`src/rtl/i2s_frame_sequencer_if.sv`:
```
// Effect-chain handshake bus: captured pair out with valid/ready, processed pair back with a done strobe.
interface i2s_frame_sequencer_if #(
  parameter int d_width = 24
);
  logic signed [d_width-1:0] fx_l_out;
  logic signed [d_width-1:0] fx_r_out;
  logic                      fx_valid;
  logic                      fx_ready;
  logic signed [d_width-1:0] fx_l_in;
  logic signed [d_width-1:0] fx_r_in;
  logic                      fx_done;

  modport master (
    output fx_l_out, fx_r_out, fx_valid,
    input  fx_ready, fx_l_in, fx_r_in, fx_done
  );

  modport slave (
    input  fx_l_out, fx_r_out, fx_valid,
    output fx_ready, fx_l_in, fx_r_in, fx_done
  );
endinterface

```
`src/rtl/i2s_frame_sequencer.sv`:
```
// Schedules stereo frames between the I2S transceiver and the effect chain: capture on ad_ws,
// offer to fx, hold the processed pair, commit on da_ws. Tracks underrun/overrun with saturating counters.
module i2s_frame_sequencer #(
  parameter int d_width       = 24,
  parameter int cnt_width     = 16,
  parameter bit mute_on_under = 1'b0
) (
  input  logic                      mclk,
  input  logic                      reset_n,
  input  logic                      ad_ws,
  input  logic                      da_ws,
  input  logic signed [d_width-1:0] l_data_rx,
  input  logic signed [d_width-1:0] r_data_rx,
  output logic signed [d_width-1:0] l_data_tx,
  output logic signed [d_width-1:0] r_data_tx,
  input  logic                      bypass,
  input  logic                      mute,
  output logic [cnt_width-1:0]      underrun_cnt,
  output logic [cnt_width-1:0]      overrun_cnt,
  i2s_frame_sequencer_if.master     fx
);

  typedef struct packed {
    logic [d_width-1:0] l;
    logic [d_width-1:0] r;
  } pair_t;

  typedef enum logic [2:0] {IDLE, CAPTURE, OFFER, WAIT_FX, PEND} state_t;

  state_t               state_q;
  logic                 ad_ws_q, da_ws_q;
  logic                 ad_edge_q, da_edge_q;
  pair_t                cap_q, pend_q, tx_q;
  logic                 fx_valid_q;
  logic                 pending_q;
  logic [cnt_width-1:0] under_q, over_q;
  logic                 pend_set;

  // History regs reset high so a low ws at reset release is not taken as a frame start.
  always_ff @(posedge mclk or negedge reset_n) begin
    if (!reset_n) begin
      ad_ws_q   <= 1'b1;
      da_ws_q   <= 1'b1;
      ad_edge_q <= 1'b0;
      da_edge_q <= 1'b0;
    end else begin
      ad_ws_q   <= ad_ws;
      da_ws_q   <= da_ws;
      ad_edge_q <= ad_ws_q & ~ad_ws;
      da_edge_q <= da_ws_q & ~da_ws;
    end
  end

  always_ff @(posedge mclk or negedge reset_n) begin
    if (!reset_n) begin
      state_q    <= IDLE;
      cap_q      <= '0;
      pend_q     <= '0;
      fx_valid_q <= 1'b0;
      over_q     <= '0;
    end else begin
      // A frame arriving while busy is dropped; the in-flight pair keeps going.
      if (ad_edge_q && state_q != IDLE && over_q != '1)
        over_q <= over_q + 1'b1;
      case (state_q)
        IDLE:    if (ad_edge_q) state_q <= CAPTURE;
        CAPTURE: begin
          cap_q <= '{l: l_data_rx, r: r_data_rx};
          if (bypass) begin
            pend_q  <= '{l: l_data_rx, r: r_data_rx};
            state_q <= PEND;
          end else begin
            fx_valid_q <= 1'b1;
            state_q    <= OFFER;
          end
        end
        OFFER: if (fx.fx_ready) begin
          fx_valid_q <= 1'b0;
          state_q    <= WAIT_FX;
        end
        WAIT_FX: if (fx.fx_done) begin
          pend_q  <= '{l: fx.fx_l_in, r: fx.fx_r_in};
          state_q <= PEND;
        end
        PEND:    state_q <= IDLE;
        default: state_q <= IDLE;
      endcase
    end
  end

  assign pend_set = (state_q == PEND);

  // Commit sees the pending flag from before this cycle; a pair landing now stays pending.
  always_ff @(posedge mclk or negedge reset_n) begin
    if (!reset_n) begin
      tx_q      <= '0;
      pending_q <= 1'b0;
      under_q   <= '0;
    end else if (da_edge_q) begin
      if (mute) begin
        tx_q <= '0;
      end else if (pending_q) begin
        tx_q <= pend_q;
      end else begin
        if (under_q != '1) under_q <= under_q + 1'b1;
        if (mute_on_under) tx_q <= '0;
      end
      pending_q <= pend_set;
    end else if (pend_set) begin
      pending_q <= 1'b1;
    end
  end

  assign l_data_tx    = tx_q.l;
  assign r_data_tx    = tx_q.r;
  assign underrun_cnt = under_q;
  assign overrun_cnt  = over_q;
  assign fx.fx_l_out  = cap_q.l;
  assign fx.fx_r_out  = cap_q.r;
  assign fx.fx_valid  = fx_valid_q;

endmodule

```
`src/flat_wrapper.sv`:
```
// flat-port wrapper written by rule: the top's interface ports become plain ports
module i2s_frame_sequencer_flat 
#(
  parameter int d_width       = 24,
  parameter int cnt_width     = 16,
  parameter bit mute_on_under = 1'b0
)
  (mclk, reset_n, ad_ws, da_ws, l_data_rx, r_data_rx, l_data_tx, r_data_tx, bypass, mute, underrun_cnt, overrun_cnt, fx_fx_l_out, fx_fx_r_out, fx_fx_valid, fx_fx_ready, fx_fx_l_in, fx_fx_r_in, fx_fx_done);
  i2s_frame_sequencer_if #(.d_width(d_width)) fx_i ();
  input  logic mclk;
  input  logic reset_n;
  input  logic ad_ws;
  input  logic da_ws;
  input  logic signed [d_width-1:0] l_data_rx;
  input  logic signed [d_width-1:0] r_data_rx;
  output logic signed [d_width-1:0] l_data_tx;
  output logic signed [d_width-1:0] r_data_tx;
  input  logic bypass;
  input  logic mute;
  output logic [cnt_width-1:0] underrun_cnt;
  output logic [cnt_width-1:0] overrun_cnt;
  output wire logic [$bits(fx_i.fx_l_out)-1:0] fx_fx_l_out;
  output wire logic [$bits(fx_i.fx_r_out)-1:0] fx_fx_r_out;
  output wire logic [$bits(fx_i.fx_valid)-1:0] fx_fx_valid;
  input wire logic [$bits(fx_i.fx_ready)-1:0] fx_fx_ready;
  input wire logic [$bits(fx_i.fx_l_in)-1:0] fx_fx_l_in;
  input wire logic [$bits(fx_i.fx_r_in)-1:0] fx_fx_r_in;
  input wire logic [$bits(fx_i.fx_done)-1:0] fx_fx_done;
  assign fx_fx_l_out = fx_i.fx_l_out;
  assign fx_fx_r_out = fx_i.fx_r_out;
  assign fx_fx_valid = fx_i.fx_valid;
  assign fx_i.fx_ready = fx_fx_ready;
  assign fx_i.fx_l_in = fx_fx_l_in;
  assign fx_i.fx_r_in = fx_fx_r_in;
  assign fx_i.fx_done = fx_fx_done;
  i2s_frame_sequencer #(.d_width(d_width), .cnt_width(cnt_width), .mute_on_under(mute_on_under)) u_core (.mclk(mclk), .reset_n(reset_n), .ad_ws(ad_ws), .da_ws(da_ws), .l_data_rx(l_data_rx), .r_data_rx(r_data_rx), .l_data_tx(l_data_tx), .r_data_tx(r_data_tx), .bypass(bypass), .mute(mute), .underrun_cnt(underrun_cnt), .overrun_cnt(overrun_cnt), .fx(fx_i));
endmodule
```
`config.mk`:
```
export PLATFORM = asap7
export DESIGN_NAME = i2s_frame_sequencer_flat
export DESIGN_NICKNAME = d
export VERILOG_FILES = /design/src/rtl/i2s_frame_sequencer_if.sv /design/src/rtl/i2s_frame_sequencer.sv /design/src/flat_wrapper.sv
export SDC_FILE = /design/constraint.sdc
export NUM_CORES = 1
export LEC_CHECK = 0
export ABC_AREA = 1
export ABC_CLOCK_PERIOD_IN_PS = 345
export BUFFER_PORTS_ARGS = -buffer_cell BUFx2_ASAP7_75t_R
export CORE_AREA = 1.5 1.5 20.3 20.5
export CORNER = TC
export DETAILED_ROUTE_END_ITERATION = 16
export DIE_AREA = 0 0 21.8 22
export PLACE_DENSITY = 0.65
export SETUP_SLACK_MARGIN = 40.0
export SYNTH_ARGS = -nofsm -noshare
export SYNTH_HDL_FRONTEND = slang
export SYNTH_SLANG_ARGS = --single-unit
```
`constraint.sdc`:
```
# times in ps, capacitances in fF
create_clock -name mclk -period 345 [get_ports mclk]
set_input_delay 34.5 -clock mclk [delete_from_list [all_inputs] [get_ports mclk]]
set_output_delay 34.5 -clock mclk [all_outputs]
set_load 2 [all_outputs]
```
==> run summary, run 1 <==
Nets: 1725
Worst R2R Path Depth: 7
outcome: complete, but fails checks
CTS Sinks: 185
# diodes: 0
Max Buffers Root-to-Sink: 2
Synth top area share: 0.5039
first-pass GRT wire length: 5.540 mm
first-pass detailed-route iteration total: 4
Syn Inst Count: 992
WL final: 3.527 mm
M4 wire length: 334 um
DIE AREA: 479.6 um^2
Power Density: 16710 nW/um^2
Slew HR: 0.004037
Initial Util: 0.3987
max-cap check violation count: 0
crit end category: flip-flop
area leader, netlist: DFFASRHQNx1
M2 wire length: 1.271 mm
setup slack at placement: 36.09 ps
synth-to-layout area growth: 36.10%
Die Span X: 21.80 um
fillcell total: 1813
Clock Skew: 6.326 ps
sequential element share of the synthesized area: 0.5039
clock root buffer master: BUFx4
Crit Path Class: flip-flop to flip-flop
vias per inst: 6.218
routed len/inst: 1.992 um
Syn. warnings: 1
Ports: 233
Adder-Cell Fraction of Synth Area: 0
routed vias: 11012
ANT nets after route: 0
Max Freq: 2739 MHz
RSZ-0062 raised after global routing: true
number of remaining DRC errors: 0
Iter 0 DRT Violations: 198
largest family of logic cells by synthesized area: compound AO/OA/AOI/OAI gates
Placed Cells: 1518
Register Area: 70.13 um^2
library cells used by synthesis: 22
post-synthesis cell area: 139.2 um^2
CTS tree: built
count of final hold-check violations: 0
post-synthesis xor/xnor area fraction: 0.02420
row count: 69
routability congestion estimate: 0.5457
CP required: 411 ps
area occupied by multi-input gates: 58.26 um^2
Max Slew Vio Count: 0
clock-pin slew on the worst setup and hold paths: 18 ps
total power: 3165 uW
Skew-Pair Late Insertion Delay: 87 ps
WL M3: 1.765 mm
Compound-Gate Fraction of Synth Area: 0.1950
post-route setup slack: -20.07 ps
simple-gate share of the synthesized area: 0.1935
P_leak: 0.1318 uW
core area: 349.1 um^2
CTS Buf Count: 17
crit path max fanout: 75
Final period util: 1.058
hpwl dp: 2.462 mm
Finish-stage setup viols: 21
Hold Crit Class: primary input to flip-flop
Port Buffer Count: 232
most frequent cells in the layout: 445 x BUFx2, 185 x DFFASRHQNx1, 185 x TIEHIx1, 171 x INVx1, 115 x NOR2x1
GR Overflow Total: 0
Syn Area/Cell: 0.1403 um^2
CP Launch Type: flip-flop
vias in the first global route: 10498
H-tree Lvls: 4
end-of-flow core utilization: 0.5426
Die Y: 22 um
synth top area cells: DFFASRHQNx1 50%, NOR2x1 8.0%, OAI21x1 7.3%, INVx1 5.4%, AOI21x1 5.1%
Min Hold Slack: 5.115 ps
largest net degree at the start of global routing: 76
All-Layer GR Usage: 0.08945
ratio of cells with drive above 1 in the final layout: 0.3619
failing checks: setup timing
VDD IR max: 0.004894 V
worst slew pin tran: 318.7 ps
fin crit period: 365.1 ps
Layout Cells excl Fill: 1771
hold path depth: 4
arrival time at the worst endpoint: 431 ps
#FFs+latches synth: 185
most common cell after layout, fill and taps aside: BUFx2
-- where the power goes --
part           leakage, uW  internal (uW)  switching (uW)  total [uW]
Clock              0.00678            236             249         485
Sequential          0.0317            984             177        1160
Combinational       0.0933            671             848        1520
Total                0.132           1890            1270        3170
-- per-layer routing --
| layer | vias up | share of wire | GRT usage |
|---|---|---|---|
| M1 | 4197 | - | - |
| M2 | 6038 | 0.36 | 0.1967 |
| M3 | 626 | 0.50 | 0.1858 |
| M4 | 149 | 0.095 | 0.02657 |
| M5 | 2 | 0.044 | 0.02731 |
| M6 | 0 | 0 | 0 |
| M7 | - | 0 | 0 |
-- kinds of logic after synthesis --
family	Yosys count
compound gates	256
xor+xnor	21
buf+inv	227
flops	185
other cells	1
simple gates	302
-- cell type report --
cell class                      instances  area share
Multi-Input combinational cell        579      0.3076
Tie cell                              185     0.04272
Sequential cell                       185      0.3702
Timing Repair Buffer                  479      0.1915
Tap cell                              138     0.02124
Inverter                              174     0.04041
Clock buffer                           19     0.01924
Clock inverter                         12    0.007081
-- registers in the layout, summed over array words and instances, names as in the netlist, 3 cells and up --
register	cells
u_core.state_q	3
u_core.pend_q	48
u_core.r_data_tx	24
u_core.underrun_cnt	16
u_core.l_data_tx	24
u_core.overrun_cnt	16
u_core.fx.fx_r_out	24
u_core.fx.fx_l_out	24
-- repair_timing --
action,in CTS,in global routing
resized for setup,2,19
hold buffers,207,6
setup endpoints to repair,11,66
hold endpoints to repair,157,6
pin swaps,2,0
setup buffers,5,4
-- cell usage after synthesis --
master       number
NOR2x2            2
AOI21x1          61
DFFASRHQNx1     185
TIEHIx1           1
NAND3x1           2
NOR2x1          128
INVx1           172
OAI21x1          87
AND2x4            1
AO32x1            2
OR3x1            76
NAND2x2           2
INVx2             2
AND3x1           27
AND2x2           12
BUFx2            48
AO21x1           81
OA21x2           25
BUFx3             5
XOR2x2           21
NOR3x1            1
NAND2x1          51
-- critical path: stages, from the launching register on --
cell and delay [ps]:
DFFASRHQNx1 65, INVx1 19, NAND2x2 19, BUFx10 34, NOR2x2 18, BUFx24 32, NOR2x1 31, AO21x1 23
-- path summary, 6_finish.rpt --
check | end | startpoint | slack (ps)
worst min-delay path | u_core.fx.fx_l_out[21] | l_data_rx[21] | 5
worst max-delay path | u_core.fx.fx_l_out[16] | u_core.state_q[0] | -20
worst min register to register | u_core.ad_edge_q | u_core.ad_ws_q | 50
min in group asynchronous | u_core.ad_ws_q | reset_n | 21
max in group asynchronous | u_core.da_ws_q | reset_n | 182
worst max register to register | u_core.fx.fx_l_out[16] | u_core.state_q[0] | -20
-- metrics by stage --
step	instance area [um^2]	setup TNS (ps)
after global routing	189.4	-85.49
after CTS	187.7	0
after global placement	167.1	0
final	189.4	-222.8
after detailed placement	167.1	0
after floorplan	147.2	0
No activity file was read; power rests on OpenSTA's default activity.
==> run 2, diff against run 1 <==
BUFFER_PORTS_ARGS = -buffer_cell BUFx4_ASAP7_75t_R   (was -buffer_cell BUFx2_ASAP7_75t_R)
CORE_AREA = 3 3 21.8 22   (was 1.5 1.5 20.3 20.5)
DIE_AREA = 0 0 24.8 25   (was 0 0 21.8 22)
==> run 2 against run 1 <==
The run now ends clean. Worst setup slack better by 68 ps. First-iteration DRC count down 5.1%. Non-clock buffer count down 57. Die area up 29%. Critical path type unchanged. Largest power group unchanged.
==> run summary, run 2 (synthesized netlist as in run 1, its figures left out) <==
outcome: finished, final reports clean
vias in the first global route: 10062
synth-to-layout area growth: 37.61%
Crit Path Class: flip-flop to flip-flop
All-Layer GR Usage: 0.07468
most frequent cells in the layout: 233 x BUFx4, 185 x DFFASRHQNx1, 185 x TIEHIx1, 171 x INVx1, 161 x BUFx2
CTS Sinks: 185
core area: 349.1 um^2
crit-path cells: BUFx3 -> NAND2x1 -> OAI21x1 -> INVx2 -> NAND2x1 -> NOR2x1 -> XOR2x2
count of final hold-check violations: 0
hold endpoint: u_core.fx.fx_r_out[8]
most flop-heavy register: u_core.pend_q
crit end category: flip-flop
most common cell after layout, fill and taps aside: BUFx4
Worst Setup SP: u_core.state_q[2]
CTS tree: built
clock-pin slew on the worst setup and hold paths: 19 ps
final instance area: 191.5 um^2
WL final: 3.872 mm
Hold Crit Class: primary input to flip-flop
RSZ-0062 raised after global routing: true
crit path max-delay cell type: DFFASRHQNx1
FF-to-FF Start: u_core.state_q[2]
WL M3: 1.762 mm
GR Overflow Total: 0
Max Buffers Root-to-Sink: 2
CP Launch Type: flip-flop
hold path depth: 4
vias per inst: 6.286
first-pass GRT wire length: 5.787 mm
CP bufs+invs: 2
Final period util: 0.8625
Max Freq: 3361 MHz
Iter 0 DRT Violations: 188
routed vias: 10775
total power: 3255 uW
clock root buffer master: BUFx4
placed instance area: 173.5 um^2
Port Buffer Count: 232
routability congestion estimate: 0.5963
Reg2Reg Setup Slack: 47 ps
row count: 69
routed len/inst: 2.259 um
Placed Cells: 1516
crit path max fanout: 7
ratio of cells with drive above 1 in the final layout: 0.3306
CTS Buf Count: 17
fillcell total: 1833
largest net degree at the start of global routing: 56
max reg flops: 48
Die Y: 25 um
setup TNS: 0 ps
M4 wire length: 497 um
r2r endpoint: u_core.overrun_cnt[6]
CP most frequent cell: NAND2x1
Initial Util: 0.3987
Clock Skew: 5.803 ps
max-cap check violation count: 0
DIE AREA: 620.0 um^2
Worst R2R Path Depth: 7
Power Density: 17000 nW/um^2
hpwl dp: 2.891 mm
min-delay src: r_data_rx[8]
Layout Cells excl Fill: 1714
Max stage delay on crit path: 72 ps
Nets: 1668
Max Slew Vio Count: 0
Ports: 233
first-pass detailed-route iteration total: 4
VDD IR max: 0.006266 V
# diodes: 0
ANT nets after route: 0
Skew-Pair Late Insertion Delay: 87 ps
H-tree Lvls: 4
arrival time at the worst endpoint: 365 ps
Die Span X: 24.80 um
CP required: 412 ps
M2 wire length: 1.337 mm
P_leak: 0.1408 uW
worst slew pin tran: 256.3 ps
fin crit period: 297.6 ps
Top delay family on crit path: flip-flops
Slew HR: 0.1991
Finish-stage setup viols: 0
number of remaining DRC errors: 0
-- run 2: cell count changes in the layout (fill, tap and decap cells not counted), moves of 4 or more --
cell / before / now
NOR2x2: 15 / 3
NOR2x1: 115 / 127
BUFx4: 1 / 233
BUFx2: 445 / 161
BUFx3: 26 / 19
BUFx8: 1 / 5
-- run 2: how the worst max path moves through the flow --
stage	to	slack, ps	cells after the start
finish	u_core.overrun_cnt[6]	47	7
global route	u_core.pend_q[0]	36	7
CTS	u_core.pend_q[43]	43	7
detailed placement	u_core.fx.fx_r_out[7]	40	7
global placement	u_core.fx.fx_valid	47	7
floorplan	u_core.overrun_cnt[3]	67	6
-- run 2: report_power, final --
part / switching (uW) / internal (uW)
sequential: 175 / 984
clock: 239 / 274
combinational: 836 / 747
total: 1250 / 2000
-- run 2: per-stage QoR --
step / hold WS, ps / utilization / setup WS (ps)
3_3_place_gp: 48.55 / 0.4971 / 47.46
4_1_cts: 0.7096 / 0.5457 / 43.12
6_report: 10.31 / 0.5486 / 47.45
5_1_grt: 3.417 / 0.5486 / 35.81
3_5_place_dp: 48.86 / 0.4971 / 39.92
2_1_floorplan: 7.832 / - / 66.90
-- run 2: repair_timing --
| item | CTS | global route |
|---|---|---|
| pin swaps | 0 | 1 |
| hold buffers | 159 | 2 |
| setup buffers | 0 | 6 |
| resized for setup | 1 | 8 |
| endpoints found under the setup margin | 11 | 45 |
| hold endpoints to repair | 155 | 4 |
-- run 2: metal layers --
layer | GRT usage | share of wire
M7 | 0 | 0
M4 | 0.03839 | 0.13
M5 | 0.03248 | 0.071
M3 | 0.1432 | 0.46
M6 | 0 | 0
M2 | 0.1531 | 0.35
-- run 2: worst register-to-register path, stage by stage (launching register included) --
cell and delay, ps:
DFFASRHQNx1 72, BUFx3 26, NAND2x1 19, OAI21x1 45, INVx2 37, NAND2x1 25, NOR2x1 20, XOR2x2 36
-- run 2: cell type report --
type / instances / area (um^2) / area share
Clock buffer: 23 / 4.447 / 0.02322
Clock inverter: 8 / 0.9185 / 0.004796
Inverter: 174 / 7.669 / 0.04004
Multi-Input combinational cell: 579 / 57.50 / 0.3002
Sequential cell: 185 / 70.13 / 0.3662
Tap cell: 138 / 4.024 / 0.02101
Tie cell: 185 / 8.092 / 0.04225
Timing Repair Buffer: 422 / 38.74 / 0.2023
==> run 3, diff against run 2 <==
ABC_CLOCK_PERIOD_IN_PS = 260   (was 345)
CORE_AREA = 1 1 19.8 20   (was 3 3 21.8 22)
DIE_AREA = 0 0 20.8 21   (was 0 0 24.8 25)
GPL_TIMING_DRIVEN = 0   (was unset)
PLACE_DENSITY = 0.68   (was 0.65)
clock period = 260 ps   (was 345 ps; I/O delays follow)
==> run 3 against run 2 <==
The run now ends with setup timing unresolved. Non-clock buffer count is 322 higher. Clock power is 33% higher. Cell area is 21% higher. First-iteration DRC count is 21% lower. Clock-buffer cell count stayed put. Clock skew is 0.43 ps higher. Hold slack worse by 4.7 ps. Sequential power is 30% higher. Critical path depth stayed put. Wire length is 6.0% higher. Die area is 30% lower. Critical path type unchanged.
==> run summary, run 3 (synthesized netlist as in run 1, its figures left out) <==
outcome: complete, but fails checks
failing checks: setup timing
Skew-Pair Late Insertion Delay: 88 ps
row count: 70
most frequent cells in the layout: 225 x BUFx3, 223 x BUFx2, 185 x DFFASRHQNx1, 185 x TIEHIx1, 138 x INVx1
worst slew pin tran: 183.6 ps
clock-pin slew on the worst setup and hold paths: 18 ps
Power Density: 23680 nW/um^2
Crit Path Class: flip-flop to flip-flop
crit end category: flip-flop
post-route setup slack: -0.3050 ps
ANT nets after route: 0
Die Y: 21 um
WL final: 4.106 mm
Min Hold Slack: 5.581 ps
Nets: 1991
CTS tree: built
Ports: 233
vias in the first global route: 11882
Max Slew Vio Count: 0
CP required: 325 ps
hold path depth: 5
min-delay src: l_data_rx[4]
synth-to-layout area growth: 66.89%
Final period util: 1.001
P_leak: 0.2084 uW
Hold Crit Class: primary input to flip-flop
Slew HR: 0.4264
DIE AREA: 436.8 um^2
CP Launch Type: flip-flop
clock root buffer master: BUFx4
Initial Util: 0.3930
first-pass GRT wire length: 6.139 mm
routed vias: 12561
number of remaining DRC errors: 0
setup slack at placement: -50.60 ps
H-tree Lvls: 4
ratio of cells with drive above 1 in the final layout: 0.4918
total power: 5501 uW
All-Layer GR Usage: 0.1116
CTS Buf Count: 17
Max Buffers Root-to-Sink: 2
vias per inst: 6.160
CTS Sinks: 185
max reg flops: 48
first-pass detailed-route iteration total: 4
max-cap check violation count: 0
routability congestion estimate: 0.5618
hold endpoint: u_core.pend_q[28]
RSZ-0062 raised after global routing: true
arrival time at the worst endpoint: 326 ps
Die Span X: 20.80 um
r2r endpoint: u_core.pend_q[9]
Max Freq: 3842 MHz
crit path max fanout: 7
Finish-stage setup viols: 3
core area: 354.1 um^2
hpwl dp: 2.627 mm
Clock Skew: 6.238 ps
FF-to-FF Start: u_core.state_q[2]
VDD IR max: 0.007733 V
routed len/inst: 2.014 um
# diodes: 0
Worst R2R Path Depth: 7
most common cell after layout, fill and taps aside: BUFx3
count of final hold-check violations: 0
Port Buffer Count: 232
Reg2Reg Setup Slack: -0.3 ps
fin crit period: 260.3 ps
largest net degree at the start of global routing: 65
most flop-heavy register: u_core.pend_q
Iter 0 DRT Violations: 148
GR Overflow Total: 0
[run 3: changes by cell type in the layout (fill, tap and decap cells not counted), moves of 47 or more]
cell	before	now
BUFx2	161	223
BUFx3	19	225
BUFx4	233	104
BUFx4f	0	100
BUFx6f	6	68
NOR2x2	3	50
[run 3: routing by layer]
metal,wire (um),vias up,global-route usage,part of all wire
M7,0,-,0,0
M6,0,0,0,0
M5,122,0,0.02661,0.030
M4,364,165,0.03235,0.089
M3,2167,742,0.2439,0.53
M2,1452,6925,0.2389,0.35
M1,-,4729,-,-
[run 3: worst max path at each step]
stage,cells after the start,to,from,slack (ps)
finish,7,u_core.pend_q[9],u_core.state_q[2],-0.3
global route,7,u_core.pend_q[20],u_core.state_q[2],-9
CTS,7,u_core.pend_q[9],u_core.state_q[2],2
detailed placement,7,u_core.pend_q[9],u_core.state_q[2],-51
global placement,7,u_core.pend_q[9],u_core.state_q[2],-47
floorplan,6,u_core.overrun_cnt[8],u_core.state_q[2],-5
[run 3: timing repair]
item | CTS | global route
setup buffers | 168 | 64
hold buffers | 202 | 7
endpoints found under the hold margin | 149 | 10
gates resized for setup | 244 | 155
pin swaps | 42 | 34
endpoints found under the setup margin | 281 | 290
cloned | 13 | 3
[run 3: cell type report]
cell class | count | area [um^2]
clock buffers | 23 | 4.374
inverters | 174 | 8.223
clock inverters | 8 | 0.9185
well taps | 140 | 4.082
tie cells | 185 | 8.092
multi-input cells | 580 | 61.29
plain buffers | 53 | 7.771
repair buffers | 691 | 67.39
flip-flops and latches | 185 | 70.13
fillers | 1695 | 121.9
[run 3: worst max-delay path, stage by stage, from the launching register on]
cell and delay, ps:
DFFASRHQNx1 71, NAND2x2 32, NOR2x2 18, AND2x4 26, NOR2x2 28, BUFx6f 30, NOR2x1 13, AOI21x1 15
[run 3: through the flow]
step / utilization / setup TNS (ps) / std cells / cell area, um^2
after floorplan: - / -87.85 / 1176 / 148.1
after CTS: 0.6236 / 0 / 1965 / 220.8
after global placement: 0.4965 / -2744 / 1548 / 175.8
after detailed placement: 0.5002 / -2944 / 1551 / 177.1
final: 0.6559 / -0.6776 / 2039 / 232.3
after global routing: 0.6559 / -367.8 / 2039 / 232.3
[run 3: where the power goes]
| group | internal (uW) | total [uW] | switching, uW |
|---|---|---|---|
| logic | 1790 | 3310 | 1520 |
| registers | 1310 | 1510 | 206 |
| clock network | 358 | 680 | 321 |
